<file path="src/rtl/seq_timing_gen_if.sv">
// Control-unit timing bus between the sequence requester and seq_timing_gen.
// The pause signal exists only when SEQ_PAUSE_EN is defined.
interface seq_timing_gen_if #(
  parameter int unsigned CNT_W = 8
);
  logic             start;
  logic [CNT_W-1:0] n_iter;
`ifdef SEQ_PAUSE_EN
  logic             pause;
`endif
  logic [1:0]       T;
  logic             E;
  logic             busy;
  logic             done;
  logic [CNT_W-1:0] iter_cnt;

  modport master (
    output start, n_iter,
`ifdef SEQ_PAUSE_EN
    output pause,
`endif
    input  T, E, busy, done, iter_cnt
  );

  modport slave (
    input  start, n_iter,
`ifdef SEQ_PAUSE_EN
    input  pause,
`endif
    output T, E, busy, done, iter_cnt
  );
endinterface

</file>
<file path="src/rtl/seq_timing_gen.sv">
// Four-step timing generator (T0..T3) repeated n_iter times, then a one-cycle FIN.
// Optional SEQ_PAUSE_EN macro adds a pause input that freezes the RUN state.
module seq_timing_gen #(
  parameter int unsigned CNT_W = 8
) (
  input  logic               clk,
  input  logic               rst,
  seq_timing_gen_if.slave    bus
);

  typedef enum logic [1:0] {
    IDLE = 2'b00,
    RUN  = 2'b01,
    FIN  = 2'b10
  } state_e;

  state_e           state_q, state_d;
  logic [1:0]       t_q, t_d;
  logic             e_q, e_d;
  logic             busy_q, busy_d;
  logic             done_q, done_d;
  logic [CNT_W-1:0] iter_q, iter_d;
  logic [CNT_W-1:0] nlat_q, nlat_d;
  logic [CNT_W-1:0] iter_inc;
  logic             hold;

`ifdef SEQ_PAUSE_EN
  always_comb hold = bus.pause;
`else
  always_comb hold = 1'b0;
`endif

  always_comb iter_inc = iter_q + CNT_W'(1);

  always_comb begin
    state_d = state_q;
    t_d     = t_q;
    e_d     = 1'b0;
    busy_d  = busy_q;
    done_d  = 1'b0;
    iter_d  = iter_q;
    nlat_d  = nlat_q;
    case (state_q)
      IDLE: begin
        t_d    = 2'b00;
        busy_d = 1'b0;
        if (bus.start) begin
          iter_d = '0;
          busy_d = 1'b1;
          if (bus.n_iter != '0) begin
            nlat_d  = bus.n_iter;
            state_d = RUN;
          end else begin
            state_d = FIN;
            e_d     = 1'b1;
            done_d  = 1'b1;
          end
        end
      end
      RUN: begin
        if (!hold) begin
          t_d = t_q + 2'b01;
          if (t_q == 2'b11) begin
            iter_d = iter_inc;
            // Compare the incremented count so n_iter = 2^CNT_W-1 ends before wrapping.
            if (iter_inc == nlat_q) begin
              state_d = FIN;
              t_d     = 2'b00;
              e_d     = 1'b1;
              done_d  = 1'b1;
            end
          end
        end
      end
      FIN: begin
        state_d = IDLE;
        t_d     = 2'b00;
        busy_d  = 1'b0;
      end
      default: begin
        state_d = IDLE;
        t_d     = 2'b00;
        busy_d  = 1'b0;
      end
    endcase
  end

  always_ff @(posedge clk) begin
    if (rst) begin
      state_q <= IDLE;
      t_q     <= 2'b00;
      e_q     <= 1'b0;
      busy_q  <= 1'b0;
      done_q  <= 1'b0;
      iter_q  <= '0;
      nlat_q  <= '0;
    end else begin
      state_q <= state_d;
      t_q     <= t_d;
      e_q     <= e_d;
      busy_q  <= busy_d;
      done_q  <= done_d;
      iter_q  <= iter_d;
      nlat_q  <= nlat_d;
    end
  end

  assign bus.T        = t_q;
  assign bus.E        = e_q;
  assign bus.busy     = busy_q;
  assign bus.done     = done_q;
  assign bus.iter_cnt = iter_q;

endmodule

</file>
<file path="src/flat_wrapper.sv">
// flat-port wrapper written by rule: the top's interface ports become plain ports
module seq_timing_gen_flat 
#(
  parameter int unsigned CNT_W = 8
)
  (clk, rst, bus_start, bus_n_iter, bus_T, bus_E, bus_busy, bus_done, bus_iter_cnt);
  seq_timing_gen_if #(.CNT_W(CNT_W)) bus_i ();
  input  logic clk;
  input  logic rst;
  input wire logic [$bits(bus_i.start)-1:0] bus_start;
  input wire logic [$bits(bus_i.n_iter)-1:0] bus_n_iter;
  output wire logic [$bits(bus_i.T)-1:0] bus_T;
  output wire logic [$bits(bus_i.E)-1:0] bus_E;
  output wire logic [$bits(bus_i.busy)-1:0] bus_busy;
  output wire logic [$bits(bus_i.done)-1:0] bus_done;
  output wire logic [$bits(bus_i.iter_cnt)-1:0] bus_iter_cnt;
  assign bus_i.start = bus_start;
  assign bus_i.n_iter = bus_n_iter;
  assign bus_T = bus_i.T;
  assign bus_E = bus_i.E;
  assign bus_busy = bus_i.busy;
  assign bus_done = bus_i.done;
  assign bus_iter_cnt = bus_i.iter_cnt;
  seq_timing_gen #(.CNT_W(CNT_W)) u_core (.clk(clk), .rst(rst), .bus(bus_i));
endmodule
</file>
<file path="config.mk">
export PLATFORM = asap7
export DESIGN_NAME = seq_timing_gen_flat
export DESIGN_NICKNAME = d
export VERILOG_FILES = /design/src/rtl/seq_timing_gen_if.sv /design/src/rtl/seq_timing_gen.sv /design/src/flat_wrapper.sv
export SDC_FILE = /design/constraint.sdc
export NUM_CORES = 1
export LEC_CHECK = 0
export BUFFER_PORTS_ARGS = -buffer_cell BUFx2_ASAP7_75t_R
export CORE_MARGIN = 2
export CORE_UTILIZATION = 29
export CORNER = WC
export CTS_CLUSTER_SIZE = 20
export DETAILED_ROUTE_END_ITERATION = 12
export PLACE_DENSITY = 0.51
export SLEW_MARGIN = 20
export SYNTH_ARGS = -nofsm -noshare
export SYNTH_HDL_FRONTEND = slang
export SYNTH_SLANG_ARGS = --single-unit
</file>
<file path="constraint.sdc">
# times in ps, capacitances in fF
create_clock -name clk -period 645 [get_ports clk]
set_clock_uncertainty 5 [all_clocks]
set_input_delay 193.5 -clock clk [delete_from_list [all_inputs] [get_ports clk]]
set_output_delay 193.5 -clock clk [all_outputs]
set_load 2 [all_outputs]
</file>
==> metrics.md, run 1 <==
| Metric | Value |
|---|---|
| Run status | `complete, no violations` |
| DRT antenna net count | `0` |
| Num ports | `24` |
| First-pass GRT wire length | `~610 um` |
| Fmax | `1986 MHz` |
| Share of layout cells above drive strength 1 | `34.97%` |
| Drt total wl | `376 um` |
| Final TNS setup | `0 ps` |
| Clk buf depth | `2` |
| Via/cell ratio | `5.842` |
| Sw Pwr | `0.01593 mW` |
| Sequential fraction of the synthesis area | `between 30% and 40%` |
| CTS Hold Bufs | `0` |
| Fin. Hold Viols | `0` |
| Net count, final | `175` |
| CP endpoint kind | `register` |
| Num rows | `29` |
| Clk root buf | `BUFx2` |
| Grt M4 use | `1.288%` |
| Clk sinks | `22` |
| Gate power share | `17.1%` |
| Synthesized flop and latch total | `22` |
| Die extent in y | `12.12 um` |
| Starting Density | `30.32%` |
| RePlAce Congestion | `0.5022` |
| Critical path launch point | `u_core.bus.iter_cnt[0]` |
| Buffers on Ports | `23` |
| P&R area growth vs syn | `11.45%` |
| GRT Util Overall | `3.152%` |
| Hold Crit Class | `reg2reg` |
| Mapped Area | `19.10 um2` |
| M3 usage | `5.846%` |
| Worst hold path startpoint | `u_core.bus.iter_cnt[6]` |
| Die area | `146.8 um2` |
| Yosys warns | `1` |
| Vias in the first global route | `1211` |
| Yosys cell types | `25` |
| CTS tree | `done` |
| Clock-pin slew on the worst setup and hold paths | `64 ps` |
| Fin area | `21.29 um2` |
| Critical path arrival | `555 ps` |
| Core area | `63.00 um2` |
| Largest net degree at the start of global routing | `15` |
| Syn Nets | `165` |
| Worst Max-Slew Pin Slew | `125.2 ps` |
| Critical-path maximum fanout | `10` |
| 1st-iter DRT viols | `35` |
| CTS buffer count | `3` |
| Final HPWL DP | `303.8 um` |
| Tcrit/Tclk final | `78.05%` |
| Pwr/cell area | `2861 mW/mm2` |
| Avg Cell Area, Syn | `0.1240 um2` |
| CP startpoint kind | `register` |
| Slew headroom | `60.88%` |
| Die Width | `12.12 um` |
| Finished Core Util | `33.79%` |
| M2 GRT Util | `7.271%` |
| Final Max Slew Viols | `0` |
| M3 routed WL | `about 180 um` |
| Grt total ovfl | `0` |
| Leak | `245.6 nW` |
| Synth Instances | `154` |
| Clock Latency Late Sink | `74 ps` |
| Drt first pass iters | `3` |
| Maximum vdd drop | `0.0006750 V` |
| Clock power frac | `26.3%` |
| Max-Cap Viols | `0` |
| Post-CTS Repair Setup Buffers | `0` |
| Routed length on M2 | `roughly 170 um` |
| Total number of vias | `1291` |
| Dpl cells | `between 200 and 250` |
| Fin crit period | `503.4 ps` |
| DRC viols | `0` |
| Wirelength per Cell | `1.701 um` |
| Placed cell areas | `20.95 um2` |
| RSZ-0062 raised after global routing | `false` |
| Total power | `~0.061 mW` |
| R2r startpoint | `u_core.bus.iter_cnt[0]` |
| Fin cells | `221` |
| Sw Share | `between 20% and 30%` |
| M4 wire len | `25 um` |
| Post-cts resize count | `0` |
| WS Path Type | `reg2reg` |
| CTS H-tree lvls | `1` |
| Pint | `around 0.045 mW` |
| Reg power frac | `between 50% and 60%` |
| FILL cells | `~330` |
| Ant. Diodes | `0` |
| GR peak layer | `M2` |
| Worst EP required | `697 ps` |
| Final setup violation count | `0` |
-- critical path, cell delays in order (launching register included) --
cell and delay (ps):
DFFHQNx1 137, OR5x1 120, XNOR2x2 59, AOI21x1 14
OA21x2 46, OR5x1 78, AOI211x1 27
-- state kept, by name (all words and copies together) (netlist names) --
signal               flops
u_core.bus.E             1
u_core.bus.T             2
u_core.bus.busy          1
u_core.bus.iter_cnt      8
u_core.nlat_q            8
u_core.state_q           2
-- layout by cell type (no fill, tap or decap) --
cell / netlist / routed
BUFx2: 12 / 26
DFFHQNx1: 22 / 22
INVx1: 19 / 19
AO21x1: 12 / 12
NAND2x1: 10 / 10
OA211x2: 9 / 9
OR3x1: 9 / 9
AOI21x1: 9 / 9
XNOR2x2: 7 / 7
OR4x1: 6 / 6
OR5x1: 5 / 5
NOR2x1: 4 / 4
XOR2x2: 4 / 4
OA21x2: 4 / 4
AND3x1: 3 / 3
AND2x2: 3 / 3
OR2x2: 2 / 2
AOI211x1: 2 / 2
OAI21x1: 2 / 2
AND4x1: 1 / 1
NAND2x2: 1 / 1
NOR3x1: 1 / 1
AND5x1: 1 / 1
BUFx4f: 0 / 1
-- cells in the mapped netlist, drive strengths merged --
| library cell | count | area, um2 |
|---|---|---|
| NOR2 | 4 | 0.3499 |
| OR2 | 2 | 0.1750 |
| AND4 | 1 | 0.1021 |
| DFFHQN | 22 | 6.415 |
| XNOR2 | 7 | 1.123 |
| AND2 | 3 | 0.2624 |
| XOR2 | 4 | 0.6415 |
| AO21 | 12 | 1.050 |
| OR4 | 6 | 0.6124 |
| NAND2 | 11 | 1.021 |
| OR3 | 9 | 0.7873 |
| NOR3 | 1 | 0.1604 |
| AND3 | 3 | 0.2624 |
| INV | 19 | 0.8311 |
| OA211 | 9 | 1.050 |
| OR5 | 5 | 0.5832 |
| OAI21 | 2 | 0.2333 |
| AOI211 | 2 | 0.3499 |
| AOI21 | 9 | 1.050 |
| AND5 | 1 | 0.1166 |
| OA21 | 4 | 0.4082 |
| BUF | 18 | 1.516 |
-- per-layer routing --
metal | share of wire (%) | vias to the layer above
M7 | 0 | -
M6 | 0 | 0
M5 | 2.1 | 0
M4 | 6.6 | 13
M3 | 47 | 49
M2 | 44 | 693
M1 | - | 536
-- path summary, 6_finish.rpt --
check / to / slack [ps] / depth (start not counted)
max: u_core.state_q[1] / 142 / 6
min: u_core.bus.iter_cnt[6] / 106 / 2
max reg2reg: u_core.state_q[1] / 142 / 6
min reg2reg: u_core.bus.iter_cnt[6] / 106 / 2
-- layout make-up --
class	instances	area [um2]	share of cell area [%]
multi-input cells	95	10.34	48.56
flip-flops and latches	22	6.415	30.14
well taps	58	1.691	7.945
repair buffers	23	1.677	7.877
inverters	19	0.8311	3.904
clock buffers	4	0.3353	1.575
-- metrics by stage --
stage / setup slack, ps / hold WS (ps)
finish: 141.6 / 105.9
global route: 128.1 / 111.5
CTS: 142.1 / 105.6
detailed placement: 107.2 / 105.9
global placement: 111.3 / 106.0
floorplan: 104.9 / 99.60
-- power groups by stage --
stage | clock (mW) | sequential [mW] | combinational, mW
2_1_floorplan | 0 | 0.0356 | 0.00984
3_3_place_gp | 0 | 0.0358 | 0.0104
3_5_place_dp | 0 | 0.0358 | 0.0104
4_1_cts | 0.0163 | 0.0345 | 0.0105
5_1_grt | 0.0174 | 0.0346 | 0.0110
6_report | 0.0160 | 0.0345 | 0.0104
-- kinds of logic after synthesis --
kind of cell              share of synthesized area [%]
DFF                                               33.59
xor gates and xnor gates                          9.237
buffers and inverters                             12.29
AOI/OAI and AO/OA                                 21.68
and+or+nand+nor                                   23.21
No activity file was read; power rests on OpenSTA's default activity.
==> run 2: changes to the inputs <==
==> constraint.sdc (replaced) <==
# times in ps, capacitances in fF
create_clock -name clk -period 530 [get_ports clk]
set_clock_uncertainty 5 [all_clocks]
set_input_delay 159 -clock clk [delete_from_list [all_inputs] [get_ports clk]]
set_output_delay 159 -clock clk [all_outputs]
set_load 2 [all_outputs]
==> metrics.md, run 2 (same netlist as run 1, synthesis figures left out) <==
| Metric | Value |
|---|---|
| 1st-iter DRT viols | `23` |
| Maximum vdd drop | `between 0.0008 and 0.0009 V` |
| Die extent in y | `12.12 um` |
| Critical-path maximum fanout | `7` |
| GRT Util Overall | `3.217%` |
| Worst reg2reg setup slack | `46 ps` |
| CP startpoint kind | `register` |
| CTS tree | `done` |
| Drt total wl | `389 um` |
| DRT antenna net count | `0` |
| Final setup violation count | `0` |
| Routed length on M2 | `between 150 and 200 um` |
| Pwr/cell area | `~3400 mW/mm2` |
| Multi-input gate area | `10.34 um2` |
| Share of layout cells above drive strength 1 | `36.53%` |
| First-pass GRT wire length | `628 um` |
| Min-Delay Endpoint | `u_core.bus.iter_cnt[6]` |
| Clk root buf | `BUFx2` |
| Vias in the first global route | `1281` |
| Register area | `approximately 6.4 um2` |
| Wirelength per Cell | `1.729 um` |
| Ant. Diodes | `0` |
| Tcrit/Tclk final | `91.40%` |
| Starting Density | `between 30% and 40%` |
| DRC viols | `0` |
| CTS H-tree lvls | `1` |
| Hold Crit Class | `reg2reg` |
| Commonest non-fill, non-tap cell in the layout | `BUFx2` |
| Die area | `~150 um2` |
| Num rows | `29` |
| FILL cells | `between 300 and 400` |
| Fmax | `2064 MHz` |
| M4 wire len | `32 um` |
| Critical path launch point | `u_core.bus.iter_cnt[1]` |
| RePlAce Congestion | `0.5061` |
| Via/cell ratio | `5.929` |
| Final HPWL DP | `315.8 um` |
| M3 routed WL | `189 um` |
| Clock-pin slew on the worst setup and hold paths | `67 ps` |
| Commonest cells after routing, fill and taps aside | `30 x BUFx2, 22 x DFFHQNx1, 19 x INVx1` |
| Worst hold path startpoint | `u_core.bus.iter_cnt[6]` |
| Worst Max-Slew Pin Slew | `110.3 ps` |
| Hold depth | `2` |
| Leak | `250.9 nW` |
| CP endpoint kind | `register` |
| Buffers on Ports | `23` |
| Slew headroom | `65.54%` |
| Placed cell areas | `21.24 um2` |
| Clk buf depth | `2` |
| Grt total ovfl | `0` |
| R2r startpoint | `u_core.bus.iter_cnt[1]` |
| Max Used Layer | `M5` |
| Worst EP required | `a little under 600 ps` |
| Final TNS setup | `0 ps` |
| Clock Latency Late Sink | `75 ps` |
| CTS Hold Bufs | `0` |
| Final WS setup | `between 40 and 50 ps` |
| CTS buffer count | `3` |
| Die Width | `12.12 um` |
| Run status | `complete, no violations` |
| Critical path arrival | `538 ps` |
| Worst reg2reg path endpoint | `u_core.state_q[1]` |
| P&R area growth vs syn | `12.75%` |
| Total number of vias | `1334` |
| Post-CTS Repair Setup Buffers | `0` |
| Core area | `63.00 um2` |
| Max-Cap Viols | `0` |
| Num ports | `24` |
| RSZ-0062 raised after global routing | `false` |
| WS Path Type | `reg2reg` |
| Final Max Slew Viols | `0` |
| Fin area | `21.53 um2` |
| Net count, final | `179` |
| Post-cts resize count | `0` |
| Dpl ws | `40.15 ps` |
| Fin crit period | `between 400 and 500 ps` |
| Drt first pass iters | `4` |
| Clk sinks | `22` |
| Largest net degree at the start of global routing | `15` |
| FF-to-FF path depth | `6` |
| Fin. Hold Viols | `0` |
## run 2: cell types whose count changed in the layout (fill, tap and decap cells not counted)
cell,before,now
BUFx4f,1,0
INVx3,0,1
BUFx2,26,30
## run 2: critical path, cell delays in order (launching register included)
cell	delay, ps
DFFHQNx1	127
OR5x1	112
XNOR2x2	59
AOI21x1	14
OA21x2	46
OR5x1	77
AOI211x1	25
## run 2: where the power goes
part | internal [mW] | switching [mW]
Sequential | 0.0404 | 0.00147
Clock | 0.00527 | 0.0127
Combinational | 0.00677 | 0.00569
## run 2: area by class of cell
class                           count  share of cell area [%]
Multi-Input combinational cell     95                   48.00
Timing Repair Buffer               27                   9.140
Clock inverter                      1                  0.3385
Sequential cell                    22                   29.79
Clock buffer                        3                   1.016
Tap cell                           58                   7.854
Inverter                           19                   3.859
## run 2: worst max-delay path by stage
| stage | to | slack [ps] | depth (start not counted) |
|---|---|---|---|
| final | u_core.state_q[1] | 46 | 6 |
| after global routing | u_core.bus.E | 34 | 6 |
| after CTS | u_core.bus.E | 46 | 6 |
| after detailed placement | u_core.bus.E | 40 | 6 |
| after global placement | u_core.state_q[1] | 43 | 6 |
| after floorplan | u_core.nlat_q[4] | 24 | 7 |
## run 2: metal layers
| metal | global-route usage, % | vias to the layer above |
|---|---|---|
| M6 | 0 | 0 |
| M5 | 0.7716 | 0 |
| M1 | - | 544 |
| M2 | 7.037 | 715 |
| M3 | 6.396 | 59 |
| M7 | 0 | - |
| M4 | 1.342 | 16 |
## run 2: per-stage QoR
stage	instances	utilization [%]	power (mW)	hold WS [ps]
after detailed placement	221	33.72	0.05630	109.7
after global routing	225	34.18	0.07483	112.2
after CTS	225	34.18	0.07316	108.7
after floorplan	154	-	0.05525	99.60
after global placement	221	33.72	0.05624	107.3
final	225	34.18	0.07259	110.6
==> run 3: changes to the inputs <==
--- a/config.mk
+++ b/config.mk
@@ -12,6 +12,7 @@
 export CTS_CLUSTER_SIZE = 20
 export DETAILED_ROUTE_END_ITERATION = 12
 export PLACE_DENSITY = 0.51
+export RECOVER_POWER = 50
 export SLEW_MARGIN = 20
 export SYNTH_ARGS = -nofsm -noshare
 export SYNTH_HDL_FRONTEND = slang
==> metrics.md, run 3 (same netlist as run 1, synthesis figures left out) <==
| Metric | Value |
|---|---|
| Max-Cap Viols | `0` |
| Final Max Slew Viols | `0` |
| Cell mode on critical path | `OR5x1` |
| Drt total wl | `389 um` |
| Multi-input gate area | `approximately 10 um2` |
| Largest stage delay, worst path | `127 ps` |
| Top cell family by delay on the critical path | `simple AND/OR/NAND/NOR gates` |
| Die Width | `12.12 um` |
| Fin crit period | `484.3 ps` |
| Clk sinks | `22` |
| Share of layout cells above drive strength 1 | `35.93%` |
| Num ports | `24` |
| Num rows | `29` |
| Register area | `6.415 um2` |
| Crit path buffers/inverters | `0` |
| Post-cts resize count | `0` |
| 1st-iter DRT viols | `20` |
| Worst reg2reg setup slack | `46 ps` |
| Worst hold path startpoint | `u_core.bus.iter_cnt[6]` |
| Critical path's slowest cell | `DFFHQNx1` |
| Net count, final | `about 180` |
| P&R area growth vs syn | `12.44%` |
| Leak | `250.3 nW` |
| Final TNS setup | `0 ps` |
| Pwr/cell area | `~3400 mW/mm2` |
| Fin area | `around 21 um2` |
| Min-Delay Endpoint | `u_core.bus.iter_cnt[6]` |
| Fin cells | `225` |
| Critical path arrival | `approximately 540 ps` |
| Final HPWL DP | `between 300 and 400 um` |
| RePlAce Congestion | `0.5061` |
| Tcrit/Tclk final | `91.39%` |
| RSZ-0062 raised after global routing | `false` |
| Die extent in y | `12.12 um` |
| Commonest cells after routing, fill and taps aside | `30 x BUFx2, 22 x DFFHQNx1, 19 x INVx1` |
| Clock-pin slew on the worst setup and hold paths | `67 ps` |
| FF-to-FF path depth | `6` |
| CTS buffer count | `3` |
| Wirelength per Cell | `1.729 um` |
| Post-CTS Repair Setup Buffers | `0` |
| Buffers on Ports | `23` |
| Core area | `63.00 um2` |
| Hold depth | `2` |
| Placed cell areas | `21.24 um2` |
| CTS Hold Bufs | `0` |
| WS Path Type | `reg2reg` |
| Ant. Diodes | `0` |
| Hold Crit Class | `reg2reg` |
| Worst path cell trace | `OR5x1 > XNOR2x2 > AOI21x1 > OA21x2 > OR5x1 > AOI211x1` |
| Dpl cells | `between 200 and 250` |
| Starting Density | `30.32%` |
| Clk buf depth | `2` |
| Worst Max-Slew Pin Slew | `174.4 ps` |
| CTS tree | `done` |
| Clk root buf | `BUFx2` |
| Total number of vias | `1325` |
| CTS H-tree lvls | `1` |
| Final setup violation count | `0` |
| DRT antenna net count | `0` |
| Clock Latency Late Sink | `74 ps` |
| Run status | `complete, no violations` |
| DRC viols | `0` |
| Fin. Hold Viols | `0` |
| Die area | `146.8 um2` |
| Critical-path maximum fanout | `7` |
| First-pass GRT wire length | `about 630 um` |
| Fmax | `2065 MHz` |
| FILL cells | `about 320` |
| CP startpoint kind | `register` |
| Slew headroom | `45.51%` |
| Drt first pass iters | `4` |
| Commonest non-fill, non-tap cell in the layout | `BUFx2` |
| Worst reg2reg path endpoint | `u_core.state_q[1]` |
| Largest net degree at the start of global routing | `15` |
| R2r startpoint | `u_core.bus.iter_cnt[1]` |
| Hold slack | `roughly 110 ps` |
| Worst EP required | `583 ps` |
| Vias in the first global route | `between 1000 and 1500` |
| Maximum vdd drop | `0.0008740 V` |
| Grt total ovfl | `0` |
| GRT Util Overall | `3.217%` |
| Via/cell ratio | `5.889` |
| Finished Core Util | `34.09%` |
| CP endpoint kind | `register` |
-- run 3: worst max path at each step --
stage / slack (ps) / endpoint / cells past startpoint / start
after CTS: 46 / u_core.bus.E / 6 / u_core.bus.iter_cnt[1]
final: 46 / u_core.state_q[1] / 6 / u_core.bus.iter_cnt[1]
after global placement: 43 / u_core.state_q[1] / 6 / bus_n_iter[5]
after floorplan: 24 / u_core.nlat_q[4] / 7 / bus_n_iter[5]
after global routing: 34 / u_core.bus.E / 6 / u_core.bus.iter_cnt[1]
after detailed placement: 40 / u_core.bus.E / 6 / bus_n_iter[5]
-- run 3: power by group --
| part | internal (mW) | switching [mW] | leakage (nW) |
|---|---|---|---|
| Sequential | 0.0404 | 0.00147 | 58.5 |
| Clock | 0.00527 | 0.0127 | 3.89 |
| Combinational | 0.00675 | 0.00565 | 188 |
| Total | 0.0524 | 0.0198 | 250 |
-- run 3: metrics by stage --
stage	power (mW)	setup WS, ps
after detailed placement	0.05630	40.15
final	0.07247	45.66
after CTS	0.07316	46.05
after floorplan	0.05525	24.41
after global routing	0.07476	34.15
after global placement	0.05624	43.16
-- run 3: routing by layer --
layer	wire, um	up-vias	GRT usage, %
M7	0	-	0
M1	-	544	-
M4	33	16	1.342
M3	188	61	6.396
M5	9	0	0.7716
M2	157	704	7.037
M6	0	0	0
-- run 3: area by class of cell --
type	count	share of cell area, %
Sequential cell	22	29.87
Inverter	19	3.870
Clock inverter	1	0.3394
Multi-Input combinational cell	95	47.86
Clock buffer	3	1.018
Tap cell	58	7.875
Timing Repair Buffer	27	9.165
-- run 3: worst min-delay path: stages (launching register included) --
cell	delay, ps
DFFHQNx1	99
AO21x1	33
AOI21x1	14
